<file path="config.mk">
export PLATFORM = ihp-sg13g2
export DESIGN_NAME = spi_avalon_master_flat
export DESIGN_NICKNAME = d
export VERILOG_FILES = /design/src/rtl/spi_avalon_pkg.sv /design/src/rtl/spi_avalon_master_if.sv /design/src/rtl/spi_av_timer.sv /design/src/rtl/spi_avalon_master.sv /design/src/flat_wrapper.sv
export SDC_FILE = /design/constraint.sdc
export NUM_CORES = 1
export LEC_CHECK = 0
export BUFFER_PORTS_ARGS = -buffer_cell sg13g2_buf_4
export CAP_MARGIN = 10
export CORE_AREA = 18 18 134 137
export DETAILED_ROUTE_END_ITERATION = 10
export DIE_AREA = 0 0 152 155
export PLACE_DENSITY_LB_ADDON = 0.1
export SLEW_MARGIN = 20
export SYNTH_ARGS = -nofsm -noshare
export SYNTH_HDL_FRONTEND = slang
export SYNTH_HIERARCHICAL = 1
export SYNTH_SLANG_ARGS = --single-unit
</file>
<file path="constraint.sdc">
create_clock -name clk -period 5.55 [get_ports clk]
set_clock_uncertainty 0.2 [all_clocks]
set_input_delay 1.11 -clock clk [delete_from_list [all_inputs] [get_ports clk]]
set_output_delay 1.11 -clock clk [all_outputs]
set_load 0.1 [all_outputs]
</file>
<file path="src/rtl/spi_avalon_pkg.sv">
// Shared types and defaults for the SPI-over-Avalon command master.
package spi_avalon_pkg;
  typedef enum logic [2:0] {IDLE, WRITE, WAIT_IRQ, READ, RESP} state_t;

  localparam logic [7:0]  DEF_TX_ADDR = 8'h00;
  localparam logic [7:0]  DEF_RX_ADDR = 8'h04;
  localparam logic [15:0] DEF_TIMEOUT = 16'd4096;
endpackage

</file>
<file path="src/rtl/spi_avalon_master_if.sv">
// Requester handshakes, Avalon-MM master bus and status lines of the SPI master.
interface spi_avalon_master_if;
  logic        cmd_valid;
  logic        cmd_ready;
  logic [31:0] cmd_data;
  logic        resp_valid;
  logic        resp_ready;
  logic [31:0] resp_data;
  logic [7:0]  av_address;
  logic        av_chip_select;
  logic        av_write;
  logic        av_read;
  logic [31:0] av_write_data;
  logic [31:0] av_read_data;
  logic        av_wait_request;
  logic        irq;
  logic        busy;
  logic        timeout_err;

  modport master (
    input  cmd_valid, cmd_data, resp_ready, av_read_data, av_wait_request, irq,
    output cmd_ready, resp_valid, resp_data, av_address, av_chip_select,
           av_write, av_read, av_write_data, busy, timeout_err
  );

  modport slave (
    output cmd_valid, cmd_data, resp_ready, av_read_data, av_wait_request, irq,
    input  cmd_ready, resp_valid, resp_data, av_address, av_chip_select,
           av_write, av_read, av_write_data, busy, timeout_err
  );
endinterface

</file>
<file path="src/rtl/spi_av_timer.sv">
// 16-bit irq-wait counter; terminal count flags the last allowed wait cycle.
module spi_av_timer #(
  parameter logic [15:0] TC_VAL = 16'd4096
) (
  input  logic i_clk,
  input  logic i_rst,
  input  logic i_clear,
  input  logic i_enable,
  output logic o_tc
);
  logic [15:0] r_cnt;

  always_ff @(posedge i_clk or posedge i_rst) begin
    if (i_rst)         r_cnt <= '0;
    else if (i_clear)  r_cnt <= '0;
    else if (i_enable) r_cnt <= r_cnt + 16'd1;
  end

  assign o_tc = (r_cnt == TC_VAL - 16'd1);
endmodule

</file>
<file path="src/rtl/spi_avalon_master.sv">
// Command word -> Avalon write to the SPI slave, wait for irq, read back the response.
module spi_avalon_master
  import spi_avalon_pkg::*;
#(
  parameter logic [7:0]  TX_ADDR        = DEF_TX_ADDR,
  parameter logic [7:0]  RX_ADDR        = DEF_RX_ADDR,
  parameter logic [15:0] TIMEOUT_CYCLES = DEF_TIMEOUT
) (
  input  logic                clk,
  input  logic                reset,
  spi_avalon_master_if.master bus
);
  state_t      r_state;
  logic [31:0] r_cmd;
  logic [31:0] r_resp_data;
  logic [7:0]  r_av_addr;
  logic        r_cmd_ready, r_resp_valid, r_busy, r_tmo;
  logic        r_av_cs, r_av_wr, r_av_rd;
  logic        w_tmr_clr, w_tmr_en, w_tc;

  // Counter is cleared on the write-completing edge so WAIT_IRQ starts at 0.
  assign w_tmr_clr = (r_state == WRITE) && !bus.av_wait_request;
  assign w_tmr_en  = (r_state == WAIT_IRQ);

  spi_av_timer #(.TC_VAL(TIMEOUT_CYCLES)) u_timer (
    .i_clk    (clk),
    .i_rst    (reset),
    .i_clear  (w_tmr_clr),
    .i_enable (w_tmr_en),
    .o_tc     (w_tc)
  );

  always_ff @(posedge clk or posedge reset) begin
    if (reset) begin
      r_state      <= IDLE;
      r_cmd        <= '0;
      r_resp_data  <= '0;
      r_av_addr    <= '0;
      r_cmd_ready  <= 1'b1;
      r_resp_valid <= 1'b0;
      r_busy       <= 1'b0;
      r_tmo        <= 1'b0;
      r_av_cs      <= 1'b0;
      r_av_wr      <= 1'b0;
      r_av_rd      <= 1'b0;
    end else begin
      r_tmo <= 1'b0;
      case (r_state)
        IDLE: if (bus.cmd_valid && r_cmd_ready) begin
          r_cmd       <= bus.cmd_data;
          r_cmd_ready <= 1'b0;
          r_busy      <= 1'b1;
          r_av_cs     <= 1'b1;
          r_av_wr     <= 1'b1;
          r_av_addr   <= TX_ADDR;
          r_state     <= WRITE;
        end
        WRITE: if (!bus.av_wait_request) begin
          r_av_cs   <= 1'b0;
          r_av_wr   <= 1'b0;
          r_av_addr <= '0;
          r_state   <= WAIT_IRQ;
        end
        // irq wins over a coincident terminal count.
        WAIT_IRQ: if (bus.irq) begin
          r_av_cs   <= 1'b1;
          r_av_rd   <= 1'b1;
          r_av_addr <= RX_ADDR;
          r_state   <= READ;
        end else if (w_tc) begin
          r_tmo       <= 1'b1;
          r_busy      <= 1'b0;
          r_cmd_ready <= 1'b1;
          r_state     <= IDLE;
        end
        READ: if (!bus.av_wait_request) begin
          r_resp_data  <= bus.av_read_data;
          r_resp_valid <= 1'b1;
          r_av_cs      <= 1'b0;
          r_av_rd      <= 1'b0;
          r_av_addr    <= '0;
          r_state      <= RESP;
        end
        RESP: if (bus.resp_ready) begin
          r_resp_valid <= 1'b0;
          r_busy       <= 1'b0;
          r_cmd_ready  <= 1'b1;
          r_state      <= IDLE;
        end
        default: begin
          r_resp_valid <= 1'b0;
          r_busy       <= 1'b0;
          r_cmd_ready  <= 1'b1;
          r_av_cs      <= 1'b0;
          r_av_wr      <= 1'b0;
          r_av_rd      <= 1'b0;
          r_state      <= IDLE;
        end
      endcase
    end
  end

  assign bus.cmd_ready      = r_cmd_ready;
  assign bus.resp_valid     = r_resp_valid;
  assign bus.resp_data      = r_resp_data;
  assign bus.av_address     = r_av_addr;
  assign bus.av_chip_select = r_av_cs;
  assign bus.av_write       = r_av_wr;
  assign bus.av_read        = r_av_rd;
  assign bus.av_write_data  = r_cmd;
  assign bus.busy           = r_busy;
  assign bus.timeout_err    = r_tmo;
endmodule

</file>
<file path="src/flat_wrapper.sv">
// flat-port wrapper written by rule: the top's interface ports become plain ports
module spi_avalon_master_flat import spi_avalon_pkg::*;
#(
  parameter logic [7:0]  TX_ADDR        = DEF_TX_ADDR,
  parameter logic [7:0]  RX_ADDR        = DEF_RX_ADDR,
  parameter logic [15:0] TIMEOUT_CYCLES = DEF_TIMEOUT
)
  (clk, reset, bus_cmd_valid, bus_cmd_data, bus_resp_ready, bus_av_read_data, bus_av_wait_request, bus_irq, bus_cmd_ready, bus_resp_valid, bus_resp_data, bus_av_address, bus_av_chip_select, bus_av_write, bus_av_read, bus_av_write_data, bus_busy, bus_timeout_err);
  spi_avalon_master_if bus_i ();
  input  logic clk;
  input  logic reset;
  input wire logic [$bits(bus_i.cmd_valid)-1:0] bus_cmd_valid;
  input wire logic [$bits(bus_i.cmd_data)-1:0] bus_cmd_data;
  input wire logic [$bits(bus_i.resp_ready)-1:0] bus_resp_ready;
  input wire logic [$bits(bus_i.av_read_data)-1:0] bus_av_read_data;
  input wire logic [$bits(bus_i.av_wait_request)-1:0] bus_av_wait_request;
  input wire logic [$bits(bus_i.irq)-1:0] bus_irq;
  output wire logic [$bits(bus_i.cmd_ready)-1:0] bus_cmd_ready;
  output wire logic [$bits(bus_i.resp_valid)-1:0] bus_resp_valid;
  output wire logic [$bits(bus_i.resp_data)-1:0] bus_resp_data;
  output wire logic [$bits(bus_i.av_address)-1:0] bus_av_address;
  output wire logic [$bits(bus_i.av_chip_select)-1:0] bus_av_chip_select;
  output wire logic [$bits(bus_i.av_write)-1:0] bus_av_write;
  output wire logic [$bits(bus_i.av_read)-1:0] bus_av_read;
  output wire logic [$bits(bus_i.av_write_data)-1:0] bus_av_write_data;
  output wire logic [$bits(bus_i.busy)-1:0] bus_busy;
  output wire logic [$bits(bus_i.timeout_err)-1:0] bus_timeout_err;
  assign bus_i.cmd_valid = bus_cmd_valid;
  assign bus_i.cmd_data = bus_cmd_data;
  assign bus_i.resp_ready = bus_resp_ready;
  assign bus_i.av_read_data = bus_av_read_data;
  assign bus_i.av_wait_request = bus_av_wait_request;
  assign bus_i.irq = bus_irq;
  assign bus_cmd_ready = bus_i.cmd_ready;
  assign bus_resp_valid = bus_i.resp_valid;
  assign bus_resp_data = bus_i.resp_data;
  assign bus_av_address = bus_i.av_address;
  assign bus_av_chip_select = bus_i.av_chip_select;
  assign bus_av_write = bus_i.av_write;
  assign bus_av_read = bus_i.av_read;
  assign bus_av_write_data = bus_i.av_write_data;
  assign bus_busy = bus_i.busy;
  assign bus_timeout_err = bus_i.timeout_err;
  spi_avalon_master #(.TX_ADDR(TX_ADDR), .RX_ADDR(RX_ADDR), .TIMEOUT_CYCLES(TIMEOUT_CYCLES)) u_core (.clk(clk), .reset(reset), .bus(bus_i));
endmodule
</file>
Word-level counts from Yosys, hierarchy flattened
Index checks and enable logic that the tools add are counted.
W data, S select, Z words.
- $add $sub $neg: 1
- multiply operators: 0
- divide/modulo/power cells: 0
- order comparisons: 0
- equal/unequal tests: 14
- shifts and indexed selects: 0
- muxes and demuxes: 33
- bitwise logic cells: 6
- reduce and logical (&&, ||, !) cells: 19
- operator list (cell ; count):
    $mux W16 ; 2
    $mux W8 ; 3
    $pmux W8 S3 ; 1
    $mux W3 ; 6
    $add A16 B1 Y16 const B ; 1
    $eq A16 B12 Y1 const B ; 1
    $pmux W3 S5 ; 1
    $mux W1 ; 14
    $ne A2 B2 Y1 const B ; 6
    $pmux W1 S4 ; 3
    $reduce_and A5 Y1 ; 2
    $pmux W1 S3 ; 3
    $reduce_and A3 Y1 ; 3
    $reduce_or A3 Y1 ; 3
    $reduce_and A4 Y1 ; 2
    $eq A3 B2 Y1 const B ; 2
    $not A1 Y1 ; 6
    $ne A2 B1 Y1 const B ; 2
    $reduce_and A2 Y1 ; 2
    $eq A3 B1 Y1 const B ; 1
    $eq A3 B3 Y1 const B ; 1
    $logic_not A3 Y1 ; 1
    $ne A3 B2 Y1 const B ; 1
    $reduce_bool A3 Y1 ; 1
    4 further kinds ; 5
- register bits: 98
- bits in latches: 0
- RAM bits: 0
- memory bits (read-only): 0
- output and inout port bits: 79
- logic and storage cells: 85
- memories: 0

Longest topological paths before layout
Gate-level depths: netlist of the first run.
- word-level depth: 4
- gate-level depth with buffers: 8
- mapped depth without buffers: 8

By module
Netlist of the first run, hierarchy kept.
- by module, submodules not included (module ; instances ; cells each ; area an instance (um^2)):
    spi_avalon_master ; 1 ; 217 ; 5642.8
    spi_av_timer ; 1 ; 85 ; 1473.3

Worst setup path after synthesis of the first run
OpenSTA, ideal clock, no wires.
- path type: input to register
- from: input bus_cmd_valid
- to: register u_core.r_cmd[0] (netlist: u_core/bus.av_write_data[0])
- setup time: 0.126 ns
- data arrival time: 1.800 ns
- setup slack: 3.424 ns
- stages on the path: 5
- buffers on the path: 1
- path through: nand2b_2 nand2b_2 nor3_2 buf_8 mux2_1
- word-level cells in the longest chain between the ends: 2
- RTL lines (what ; line ; text):
    start, declared ; flat_wrapper.sv:12 ; input wire logic [$bits(bus_i.cmd_valid)-1:0] bus_cmd_valid;
    $logic_and A1 B1 Y1 ; spi_avalon_master.sv:49 ; IDLE: if (bus.cmd_valid && r_cmd_ready) begin
    $reduce_and A2 Y1 (no source line) ; - ;
    end signal, assigned ; spi_avalon_master.sv:50 ; r_cmd <= bus.cmd_data;
    end, declared ; spi_avalon_master.sv:14 ; logic [31:0] r_cmd;
No other way between the ends.
A chain may end at the register's enable or synchronous reset.

Worst setup path after layout of the first run
- from: input bus_cmd_valid
- to: register u_core.r_cmd[26] (netlist: u_core/bus.av_write_data[26])
Same word-level chain as after synthesis.

==> run summary, run 1 <==
Hold Violations, Final = 0
Vias in the first global route = 2992
Fmax achieved = 0.446 GHz
FP Rows = 31
Pin count of the biggest net entering global routing = 17
Post-Syn Instances = 302
Comb power frac = 46.9%
Worst path bufs/invs = 3
# IOs = 149
Area grow syn2layout = 34.5%
DR pass1 iterations = 4
P_int = 1.96 mW
Routed Wire Length = 13.8 mm
Worst vdd ir = 4330 uV
Initial Util = 52.5%
Final nets = 547
Layout cell share with drive strength beyond 1 = 34.4%
Synth warn = 5
Final-report max-slew violation count = 0
Post-synthesis sequential area ratio = 62.6%
Seq pwr share = 41.8%
Period minus WS final = 2.24 ns
Crit-path slowest cell = buf_1
WP data required = 5.57 ns
TAP cells = 0
Root Buffer = buf_4
Crit-path max cell delay = 0.26 ns
Final ANT Viol Nets = 0
Setup TNS = 0 ns
FF-to-FF path depth = 7
# DRC = 0
Complex-gate fraction of the synthesized area = 2.55%
Count of final setup violators = 0
CP endpoint kind = flop
Worst slew pin tran = 0.304 ns
Clock share of power = 11.3%
Post-CTS Hold Buffers = 0
Via count = 2684
Number of max-cap violations = 0
Placed wire-length estimate = 11.4 mm
WL/cell = 28.6 um
Slew Limit Headroom = 87.9%
Reg clk slew, reported paths = 0.03 ns
Diode count = 0
Synthesized area = 0.00712 mm2
First DRT Iteration DRCs = 129
CP Data Arrival Time = 2.26 ns
CTS resizes = 0
Insertion delay to the later sink of the worst-skew pair = 0.33 ns
GRT overflow = 0
Register bit count reported by yosys = 91
Die area = 0.0236 mm2
Overall Global Routing Usage = 8.24%
Avg Synthesized Cell Area = 23.6 um2
Post-synthesis mux area share = 17.1%
Pwr Density = 346 mW/mm2
Cell area after layout = 0.00957 mm2
Sw Pwr = 1.35 mW
Fin crit share = 40.4%
Vias per std cell = 5.59
Crit path kind = primary input to flop
Simple-gate share of the synthesized area = 9.77%
CP top delay family = buffers and inverters
Synth unique cells = 28
Crit start category = primary input
Leakage power = 328 nW
Cell count along the critical path = 7
Die width = 152 um
Largest family of logic cells by synthesized area = multiplexers
HP Class = flop to flop
Crit-path cells = buf_4 -> nand2b_2 -> nand2b_2 -> nor3_2 -> buf_1 -> buf_1 -> mux2_1
PortBufs = 141
Routability congestion estimate = 0.561
Min-Delay Path Depth = 2
CTS Sinks = 91
Sw Share = 40.8%
Antenna violations before repair = 0
Core outline area = 0.0136 mm2
CTS tree = built
CTS Buffer Depth = 2
CTS H-Tree Depth = 4
DP Area = 0.00916 mm2
Failing checks = max-fanout violations
Number of buffers created by CTS = 17
Critical path peak fanout = 8
Max-fanout violation count = 1
Chip height = 155 um
Xor/xnor share of the synthesized area = 3.06%
First-pass GRT wire length = 21.4 mm
Setup bufs post-CTS = 0
RSZ-0062 raised after global routing = no
Status = complete, but fails checks
==> worst paths after layout <==
| path | startpoint | to | slack (ns) |
|---|---|---|---|
| max | bus_cmd_valid | u_core/bus.av_write_data[26] | 3.31 |
| min in group asynchronous | reset | u_core/u_timer/r_cnt[5] | 0.83 |
| max reg2reg | u_core/r_state[0] | u_core/u_timer/r_cnt[7] | 3.83 |
| min reg2reg | u_core/bus.resp_valid | u_core/bus.resp_valid | 0.11 |
| min | u_core/bus.resp_valid | u_core/bus.resp_valid | 0.11 |
| max in group asynchronous | reset | u_core/bus.resp_data[0] | 3.32 |
==> synth_stat cells <==
cell type | instances | area (um2)
o21ai_1 | 10 | 90.7
buf_8 | 7 | 165
xnor2_1 | 11 | 160
nor2b_1 | 6 | 54.4
a221oi_1 | 2 | 29.0
nand2b_1 | 4 | 36.3
or4_1 | 1 | 14.5
nor4_2 | 1 | 21.8
nor3_2 | 2 | 32.7
buf_1 | 14 | 102
or2_2 | 1 | 10.9
inv_4 | 1 | 10.9
inv_1 | 10 | 54.4
buf_2 | 1 | 9.07
and2_1 | 2 | 18.1
nor3_1 | 6 | 54.4
mux2_1 | 67 | 1220
tielo | 1 | 7.26
dfrbpq_1 | 91 | 4460
xor2_1 | 4 | 58.1
nor4_1 | 6 | 65.3
nand2_1 | 9 | 65.3
nand4_1 | 3 | 32.7
a21oi_1 | 4 | 36.3
nand2b_2 | 2 | 29.0
nor2_1 | 27 | 196
a21o_1 | 2 | 25.4
nand3_1 | 7 | 63.5
==> sequential cells by signal (all words and copies together), names as in the netlist <==
register,flops
u_core/bus.av_write_data,32
u_core/bus.resp_data,32
u_core/u_timer/r_cnt,16
u_core/r_state,3
u_core/bus.av_address,1
u_core/bus.av_chip_select,1
u_core/bus.av_read,1
u_core/bus.av_write,1
u_core/bus.busy,1
u_core/bus.cmd_ready,1
u_core/bus.resp_valid,1
u_core/bus.timeout_err,1
==> cells in the final DEF, fill, tap and decap left out, types with 9 or more instances in the layout <==
cell type,count
buf_4,142
dfrbpq_1,91
mux2_1,67
buf_1,31
nor2_1,27
buf_8,16
inv_1,15
xnor2_1,11
o21ai_1,10
nand2_1,9
==> power by group through the flow <==
stage | Clock, mW | Sequential [mW] | Combinational (mW)
finish | 0.374 | 1.38 | 1.55
CTS | 0.382 | 1.39 | 1.57
floorplan | 0 | 2.21 | 0.331
global route | 0.403 | 1.41 | 1.61
global placement | 0 | 1.39 | 1.55
detailed placement | 0 | 1.40 | 1.56
==> tightest hold or removal path: stages (launching register included) <==
cell and delay [ns]:
dfrbpq_1 0.19, nand2_1 0.04, o21ai_1 0.04
==> cell families (layout without fill, tap and decap cells) <==
logic type	Yosys count	in the layout
other cells	1	7
mux	67	67
xor+xnor	15	15
simple gates	77	77
flops	91	91
buf+inv	33	205
compound gates	18	18
==> area by class of cell <==
| cell class | instances | area (um2) |
|---|---|---|
| Fill cell | 606 | 3980 |
| Multi-Input combinational cell | 177 | 2310 |
| Clock inverter | 5 | 27.2 |
| Sequential cell | 91 | 4460 |
| Clock buffer | 17 | 392 |
| Inverter | 11 | 65.3 |
| Tie cell | 7 | 50.8 |
| Timing Repair Buffer | 172 | 2270 |
==> layer usage <==
metal	part of all wire, %	routed length (um)	track usage (%)	vias up
Metal5	0	0	0	-
Metal4	0.46	63	0	0
Metal3	45	6230	13.2	14
Metal2	54	7450	20.8	1224
Metal1	-	-	-	1446
==> stage by stage <==
| step | hold WS [ns] | setup slack [ns] | power [mW] | instances | util, % |
|---|---|---|---|---|---|
| CTS | 0.108 | 3.30 | 3.34 | 480 | 70.6 |
| global route | 0.130 | 3.22 | 3.42 | 480 | 70.6 |
| finish | 0.107 | 3.31 | 3.31 | 480 | 70.6 |
| detailed placement | 0.0980 | 2.96 | 2.95 | 458 | 67.5 |
| global placement | 0.0929 | 3.00 | 2.94 | 458 | 67.5 |
| floorplan | 0.0985 | 2.73 | 2.54 | 308 | - |
Power figures use the tool's default switching activity.
==> run 2, diff against run 1 <==
--- a/config.mk
+++ b/config.mk
@@ -7,9 +7,9 @@
 export LEC_CHECK = 0
 export BUFFER_PORTS_ARGS = -buffer_cell sg13g2_buf_4
 export CAP_MARGIN = 10
-export CORE_AREA = 18 18 134 137
+export CORE_AREA = 18 18 144 147
 export DETAILED_ROUTE_END_ITERATION = 10
-export DIE_AREA = 0 0 152 155
+export DIE_AREA = 0 0 162 165
 export PLACE_DENSITY_LB_ADDON = 0.1
 export SLEW_MARGIN = 20
 export SYNTH_ARGS = -nofsm -noshare
==> constraint.sdc (replaced) <==
create_clock -name clk -period 2 [get_ports clk]
set_clock_uncertainty 0.2 [all_clocks]
set_input_delay 0.4 -clock clk [delete_from_list [all_inputs] [get_ports clk]]
set_output_delay 0.4 -clock clk [all_outputs]
set_load 0.1 [all_outputs]
==> run summary, run 2 (same netlist as run 1, synthesis figures left out) <==
Number of max-cap violations = 0 (unchanged)
Setup TNS = 0 ns (unchanged)
Fmax achieved = 0.647 GHz
Period minus WS final = 1.54 ns
Min-Delay Path Depth = 2 (unchanged)
Failing checks = max-fanout violations
PortBufs = 141 (unchanged)
Slew Limit Headroom = 89.5% (+1.6 points)
Status = complete, but fails checks
Number of buffers created by CTS = 17 (unchanged)
Chip height = 165 um (+6.5%)
Commonest non-fill, non-tap cell in the layout = buf_4
Design Power = 9.24 mW (+180%)
Post-CTS Hold Buffers = 0 (unchanged)
TAP cells = 0 (unchanged)
Vias per std cell = 5.59 (about the same)
RSZ-0062 raised after global routing = no
First-pass GRT wire length = 20.7 mm (-3.3%)
CTS H-Tree Depth = 4 (unchanged)
Util after Layout = 61.6% (-9.0 points)
Worst vdd ir = 17700 uV (+310%)
Die area = 0.0267 mm2 (+13%)
Final ANT Viol Nets = 0 (unchanged)
FP Rows = 33 (+6.5%)
Pin count of the biggest net entering global routing = 17 (unchanged)
Setup slack, reg-to-reg = 0.46 ns (-3.37 ns)
FF-to-FF Start = u_core/r_state[0]
CTS tree = built
Crit-path slowest cell = nand3_1
Layout cell share with drive strength beyond 1 = 34.6% (+0.25 points)
Worst hold path startpoint = bus_av_read_data[1]
WP data required = 2.02 ns (-3.55 ns)
Routed Wire Length = 13.9 mm (+0.73%)
Vias in the first global route = 2998 (+0.20%)
CP Data Arrival Time = 1.56 ns (-0.70 ns)
Count of final setup violators = 0 (unchanged)
Crit-path cells = nor2_1 -> and2_1 -> nand3_1 -> buf_1 -> nor4_1 -> xnor2_1 -> nor2_1
Hold_ws = 0.0530 ns (-0.0537 ns)
# DRC = 0 (unchanged)
Reg clk slew, reported paths = 0.04 ns (about the same)
Setup bufs post-CTS = 0 (unchanged)
RR Endpoint = u_core/u_timer/r_cnt[12]
Area grow syn2layout = 35.8%
Diode count = 0 (unchanged)
CTS Sinks = 91 (unchanged)
Critical path peak fanout = 8 (unchanged)
DR pass1 iterations = 4 (unchanged)
Initial Util = 45.4% (-7.1 points)
Fillers = 750 (+24%)
Setup WS pre-CTS = 0.352 ns (-2.61 ns)
Via count = 2744 (+2.2%)
Final nets = 558 (+2.0%)
Antenna violations before repair = 0 (unchanged)
CP endpoint kind = flop
FF-to-FF path depth = 7 (unchanged)
First DRT Iteration DRCs = 182 (+41%)
Pwr Density = 956 mW/mm2 (+180%)
Insertion delay to the later sink of the worst-skew pair = 0.33 ns (about the same)
Fin crit share = 77.2%
Overall Global Routing Usage = 7.07% (-1.2 points)
GRT overflow = 0 (unchanged)
Critical path origin = u_core/r_state[0]
WL/cell = 28.2 um (-1.5%)
HP Class = primary input to flop
CTS Buffer Depth = 2 (unchanged)
Final-report max-slew violation count = 0 (unchanged)
Routability congestion estimate = 0.517 (-7.8%)
Crit start category = flop
# IOs = 149 (unchanged)
Max-fanout violation count = 1 (unchanged)
Final worst slack = 0.455 ns (-2.85 ns)
Leakage power = 460 nW (+40%)
WHS Endpoint = u_core/bus.resp_data[1]
Root Buffer = buf_4
Worst slew pin tran = 0.264 ns (-0.0405 ns)
Crit path kind = flop to flop
Crit-path max cell delay = 0.22 ns (-0.04 ns)
Hold Violations, Final = 0 (unchanged)
Most Frequent Cell on Critical Path = nor2_1
Placed wire-length estimate = 11.1 mm (-2.3%)
CTS resizes = 0 (unchanged)
Core outline area = 0.0157 mm2 (+16%)
Die width = 162 um (+6.6%)
Commonest cells after routing, fill and taps aside = 142 x buf_4, 91 x dfrbpq_1, 67 x mux2_1
## run 2: changes by cell type in the layout (fill, tap and decap cells not counted), sizes merged
| cell | before | now |
|---|---|---|
| buf | 189 | 200 |
## run 2: how the worst max path moves through the flow
stage	slack (ns)	end
after detailed placement	0.35	u_core/bus.av_write_data[20]
after global placement	0.40	u_core/bus.av_write_data[3]
after CTS	0.45	u_core/u_timer/r_cnt[10]
after floorplan	0.54	u_core/bus.av_address[2]
final	0.46	u_core/u_timer/r_cnt[12]
after global routing	0.32	u_core/u_timer/r_cnt[12]
## run 2: where the power goes
part	switching [mW]	internal, mW
sequential	0.288	3.52
combinational	3.03	1.32
clock	0.467	0.611
## run 2: worst max-delay path, delay by kind of cell (launching register included)
kind | cells | cell delay, ns
buffers and inverters | 1 | 0.19
AND/OR/NAND/NOR | 5 | 0.71
XOR/XNOR | 1 | 0.14
flip-flops | 1 | 0.19
## run 2: cell type report
| cell class | instances | area, um2 | share of cell area [%] |
|---|---|---|---|
| clock buffer | 17 | 392 | 4.06 |
| clock inverter | 5 | 27.2 | 0.282 |
| inverter | 11 | 67.1 | 0.695 |
| multi-input combinational | 177 | 2310 | 23.9 |
| sequential | 91 | 4460 | 46.1 |
| tie | 7 | 50.8 | 0.526 |
| timing repair buffer | 183 | 2360 | 24.4 |
## run 2: through the flow
| stage | std cells | instance area (um2) |
|---|---|---|
| detailed placement | 469 | 9240 |
| global placement | 469 | 9240 |
| global route | 491 | 9660 |
| CTS | 491 | 9660 |
| finish | 491 | 9660 |
| floorplan | 308 | 7160 |
## run 2: metal layers
layer | vias to the layer above | GRT usage (%) | wire length [um]
Metal4 | 2 | 0 | 188
Metal1 | 1464 | - | -
Metal2 | 1246 | 17.1 | 7050
Metal5 | - | 0 | 2
Metal3 | 32 | 11.8 | 6600
==> run 3, diff against run 2 <==
--- a/config.mk
+++ b/config.mk
@@ -5,6 +5,7 @@
 export SDC_FILE = /design/constraint.sdc
 export NUM_CORES = 1
 export LEC_CHECK = 0
+export ABC_AREA = 1
 export BUFFER_PORTS_ARGS = -buffer_cell sg13g2_buf_4
 export CAP_MARGIN = 10
 export CORE_AREA = 18 18 144 147
==> constraint.sdc (replaced) <==
create_clock -name clk -period 1.4 [get_ports clk]
set_clock_uncertainty 0.2 [all_clocks]
set_input_delay 0.28 -clock clk [delete_from_list [all_inputs] [get_ports clk]]
set_output_delay 0.28 -clock clk [all_outputs]
set_load 0.1 [all_outputs]
==> run summary, run 3 <==
Failing checks = max-fanout violations
Commonest non-fill, non-tap cell in the layout = buf_4
Overall Global Routing Usage = 7.87% (+0.80 points)
# DRC = 0 (unchanged)
Crit path kind = flop to flop
Final-report max-slew violation count = 0 (unchanged)
Crit start category = flop
Critical path peak fanout = 5 (-3)
Period minus WS final = 1.34 ns (-0.202 ns)
Number of buffers created by CTS = 17 (unchanged)
Design Power = 13.4 mW (+45%)
CTS H-Tree Depth = 4 (unchanged)
Diode count = 0 (unchanged)
GRT busiest layer = Metal2
Number of max-cap violations = 0 (unchanged)
TAP cells = 0 (unchanged)
Vias per std cell = 5.28 (-5.5%)
Fillers = 642 (-14%)
Die area = 0.0267 mm2 (unchanged)
Antenna violations before repair = 0 (unchanged)
Hold Violations, Final = 0 (unchanged)
Metal4 Use GR = 0% (unchanged)
Slew Limit Headroom = 90.3% (+0.79 points)
RR Endpoint = u_core/u_timer/r_cnt[15]
Commonest cells in the netlist = 91 x dfrbpq_1, 64 x mux2_1, 41 x nand2_1, 28 x nor2_1, 22 x inv_1
P_int = 7.96 mW (+46%)
Initial Util = 45.5% (+0.13 points)
Post-synthesis sequential area ratio = 62.5% (-0.18 points)
Synth unique cells = 26 (-7.1%)
Chip height = 165 um (unchanged)
Biggest area consumer among synthesized cells = dfrbpq_1
Post-Syn Instances = 322 (+6.6%)
Setup TNS = 0 ns (unchanged)
WHS Endpoint = u_core/r_state[2]
Metal2 usage = 21.4% (+4.4 points)
GRT overflow = 0 (unchanged)
WL/cell = 26.4 um (-6.4%)
Comb power frac = 47.6% (+0.5 points)
RSZ-0062 raised after global routing = yes
Root Buffer = buf_4
FP Rows = 33 (unchanged)
Setup slack, reg-to-reg = 0.06 ns (-0.40 ns)
Post-Place Cells = 489 (+4.3%)
Fin crit share = 95.9% (+19 points)
Seq pwr share = 40.4% (-0.9 points)
Reg clk slew, reported paths = 0.04 ns (about the same)
Vias in the first global route = 3320 (+11%)
CTS Sinks = 91 (unchanged)
Die width = 162 um (unchanged)
Count of final setup violators = 0 (unchanged)
Register bit count reported by yosys = 91 (unchanged)
CP endpoint kind = flop
Synthesized area = 0.00714 mm2 (+0.28%)
CTS tree = built
CP Data Arrival Time = 1.36 ns (-0.20 ns)
Top FF cell, synth = dfrbpq_1
Metal3 Use GR = 11.4% (-0.47 points)
Insertion delay to the later sink of the worst-skew pair = 0.33 ns (about the same)
Pwr Density = 1240 mW/mm2 (+29%)
Status = complete, but fails checks
Clock share of power = 11.9% (+0.2 points)
Pin count of the biggest net entering global routing = 17 (unchanged)
Worst vdd ir = 13000 uV (-27%)
Area contributors post-synth = dfrbpq_1 62%, mux2_1 16%, nand2_1 4.2%
Area grow syn2layout = 52.2%
# IOs = 149 (unchanged)
Via count = 3111 (+13%)
First-pass GRT wire length = 23.4 mm (+13%)
Sw Pwr = 5.46 mW (+44%)
Avg Synthesized Cell Area = 22.2 um2 (-5.9%)
First DRT Iteration DRCs = 145 (-20%)
Min-Delay Path Depth = 4 (+2)
Final ANT Viol Nets = 0 (unchanged)
Hold_ws = 0.0150 ns (-0.0380 ns)
Worst hold path startpoint = bus_resp_ready
Final nets = 646 (+16%)
Routed Wire Length = 15.6 mm (+12%)
WP data required = 1.41 ns (-0.61 ns)
Leakage power = 420 nW (-8.8%)
Synth warn = 5 (unchanged)
Layout cell share with drive strength beyond 1 = 33.4% (-1.2 points)
PortBufs = 141 (unchanged)
CTS Buffer Depth = 2 (unchanged)
Fmax achieved = 0.745 GHz (+15%)
Placed wire-length estimate = 11.5 mm (+3.0%)
Post-Layout Cell Count = 589 (+20%)
Post-synth top area share = 62.5% (-0.18 points)
DR pass1 iterations = 4 (unchanged)
Count leader, synth = dfrbpq_1
HP Class = primary input to flop
FF-to-FF path depth = 10 (+3)
FF-to-FF Start = u_core/r_state[1]
Core outline area = 0.0157 mm2 (unchanged)
Worst slew pin tran = 0.244 ns (-0.0199 ns)
Max-fanout violation count = 1 (unchanged)
Sw Share = 40.7% (-0.30 points)
Commonest cells after routing, fill and taps aside = 145 x buf_4, 89 x dfrbpq_1, 66 x dlygate4sd3_1
Routability congestion estimate = 0.548 (+5.8%)
run 3: cell types whose count changed in the layout (fill, tap and decap cells not counted), moves of 9 or more:
cell,before,now
nand2_1,9,40
xnor2_1,11,0
inv_1,14,25
dlygate4sd3_1,0,66
nor3_1,6,15
buf_2,4,17
buf_1,38,27
run 3: worst max-delay path by stage:
| stage | start | to | depth (start not counted) |
|---|---|---|---|
| finish | u_core/r_state[1] | u_core/u_timer/r_cnt[15] | 10 |
| global route | u_core/u_timer/r_cnt[0] | u_core/bus.cmd_ready | 9 |
| CTS | u_core/r_state[0] | u_core/u_timer/r_cnt[14] | 9 |
| detailed placement | u_core/r_state[1] | u_core/u_timer/r_cnt[15] | 10 |
| global placement | u_core/r_state[0] | u_core/u_timer/r_cnt[14] | 9 |
| floorplan | u_core/r_state[1] | u_core/u_timer/r_cnt[15] | 10 |
run 3: logic make-up (layout without fill, tap and decap cells):
group,count (synthesis),in the layout,share of synthesized area (%)
and+or+nand+nor,114,114,13.3
DFF,91,91,62.5
muxes,64,64,16.3
buffers and inverters,42,303,6.53
AOI/OAI and AO/OA,10,10,1.35
other,1,7,0.102
run 3: what timing repair did:
action,in CTS,in global routing
hold buffers,66,0
gates resized for setup,0,5
setup endpoints to repair,0,24
hold endpoints to repair,68,0
setup buffers,0,2
run 3: cell type report:
type | count | area [um2] | area share (%)
Timing Repair Buffer | 246 | 3490 | 32.1
Clock inverter | 5 | 27.2 | 0.251
Sequential cell | 91 | 4460 | 41.1
Inverter | 25 | 152 | 1.40
Multi-Input combinational cell | 188 | 2220 | 20.4
Clock buffer | 27 | 464 | 4.28
Tie cell | 7 | 50.8 | 0.468
run 3: power groups by stage:
stage / clock network, mW / registers, mW / logic [mW]
after CTS: 1.64 / 5.43 / 6.40
after global placement: 0 / 5.45 / 6.24
after global routing: 1.73 / 5.53 / 6.64
after floorplan: 0 / 8.71 / 1.37
final: 1.60 / 5.43 / 6.39
after detailed placement: 0 / 5.46 / 6.28
run 3: per-layer routing:
| layer | share of wire (%) | up-vias | wire [um] |
|---|---|---|---|
| Metal1 | - | 1650 | - |
| Metal2 | 58 | 1410 | 8950 |
| Metal5 | 0 | - | 0 |
| Metal3 | 41 | 51 | 6340 |
| Metal4 | 1.7 | 0 | 263 |
run 3: through the flow:
stage	area, um2	util [%]	setup WS, ns
finish	10900	69.3	0.0576
global route	10900	69.3	-0.0287
CTS	10800	69.1	0.0226
detailed placement	9260	59.1	0.0351
global placement	9260	59.1	0.0678
floorplan	7190	-	-0.0429
run 3: worst max-delay path: stages (launching register included):
cell and delay, ns:
dfrbpq_2 0.19, inv_2 0.03, nor3_2 0.12, inv_2 0.07, nor3_2 0.09, nand2_2 0.08, nor3_2 0.16, nand3_1 0.13
nand2_1 0.06, nand2_1 0.05, nor2b_1 0.05
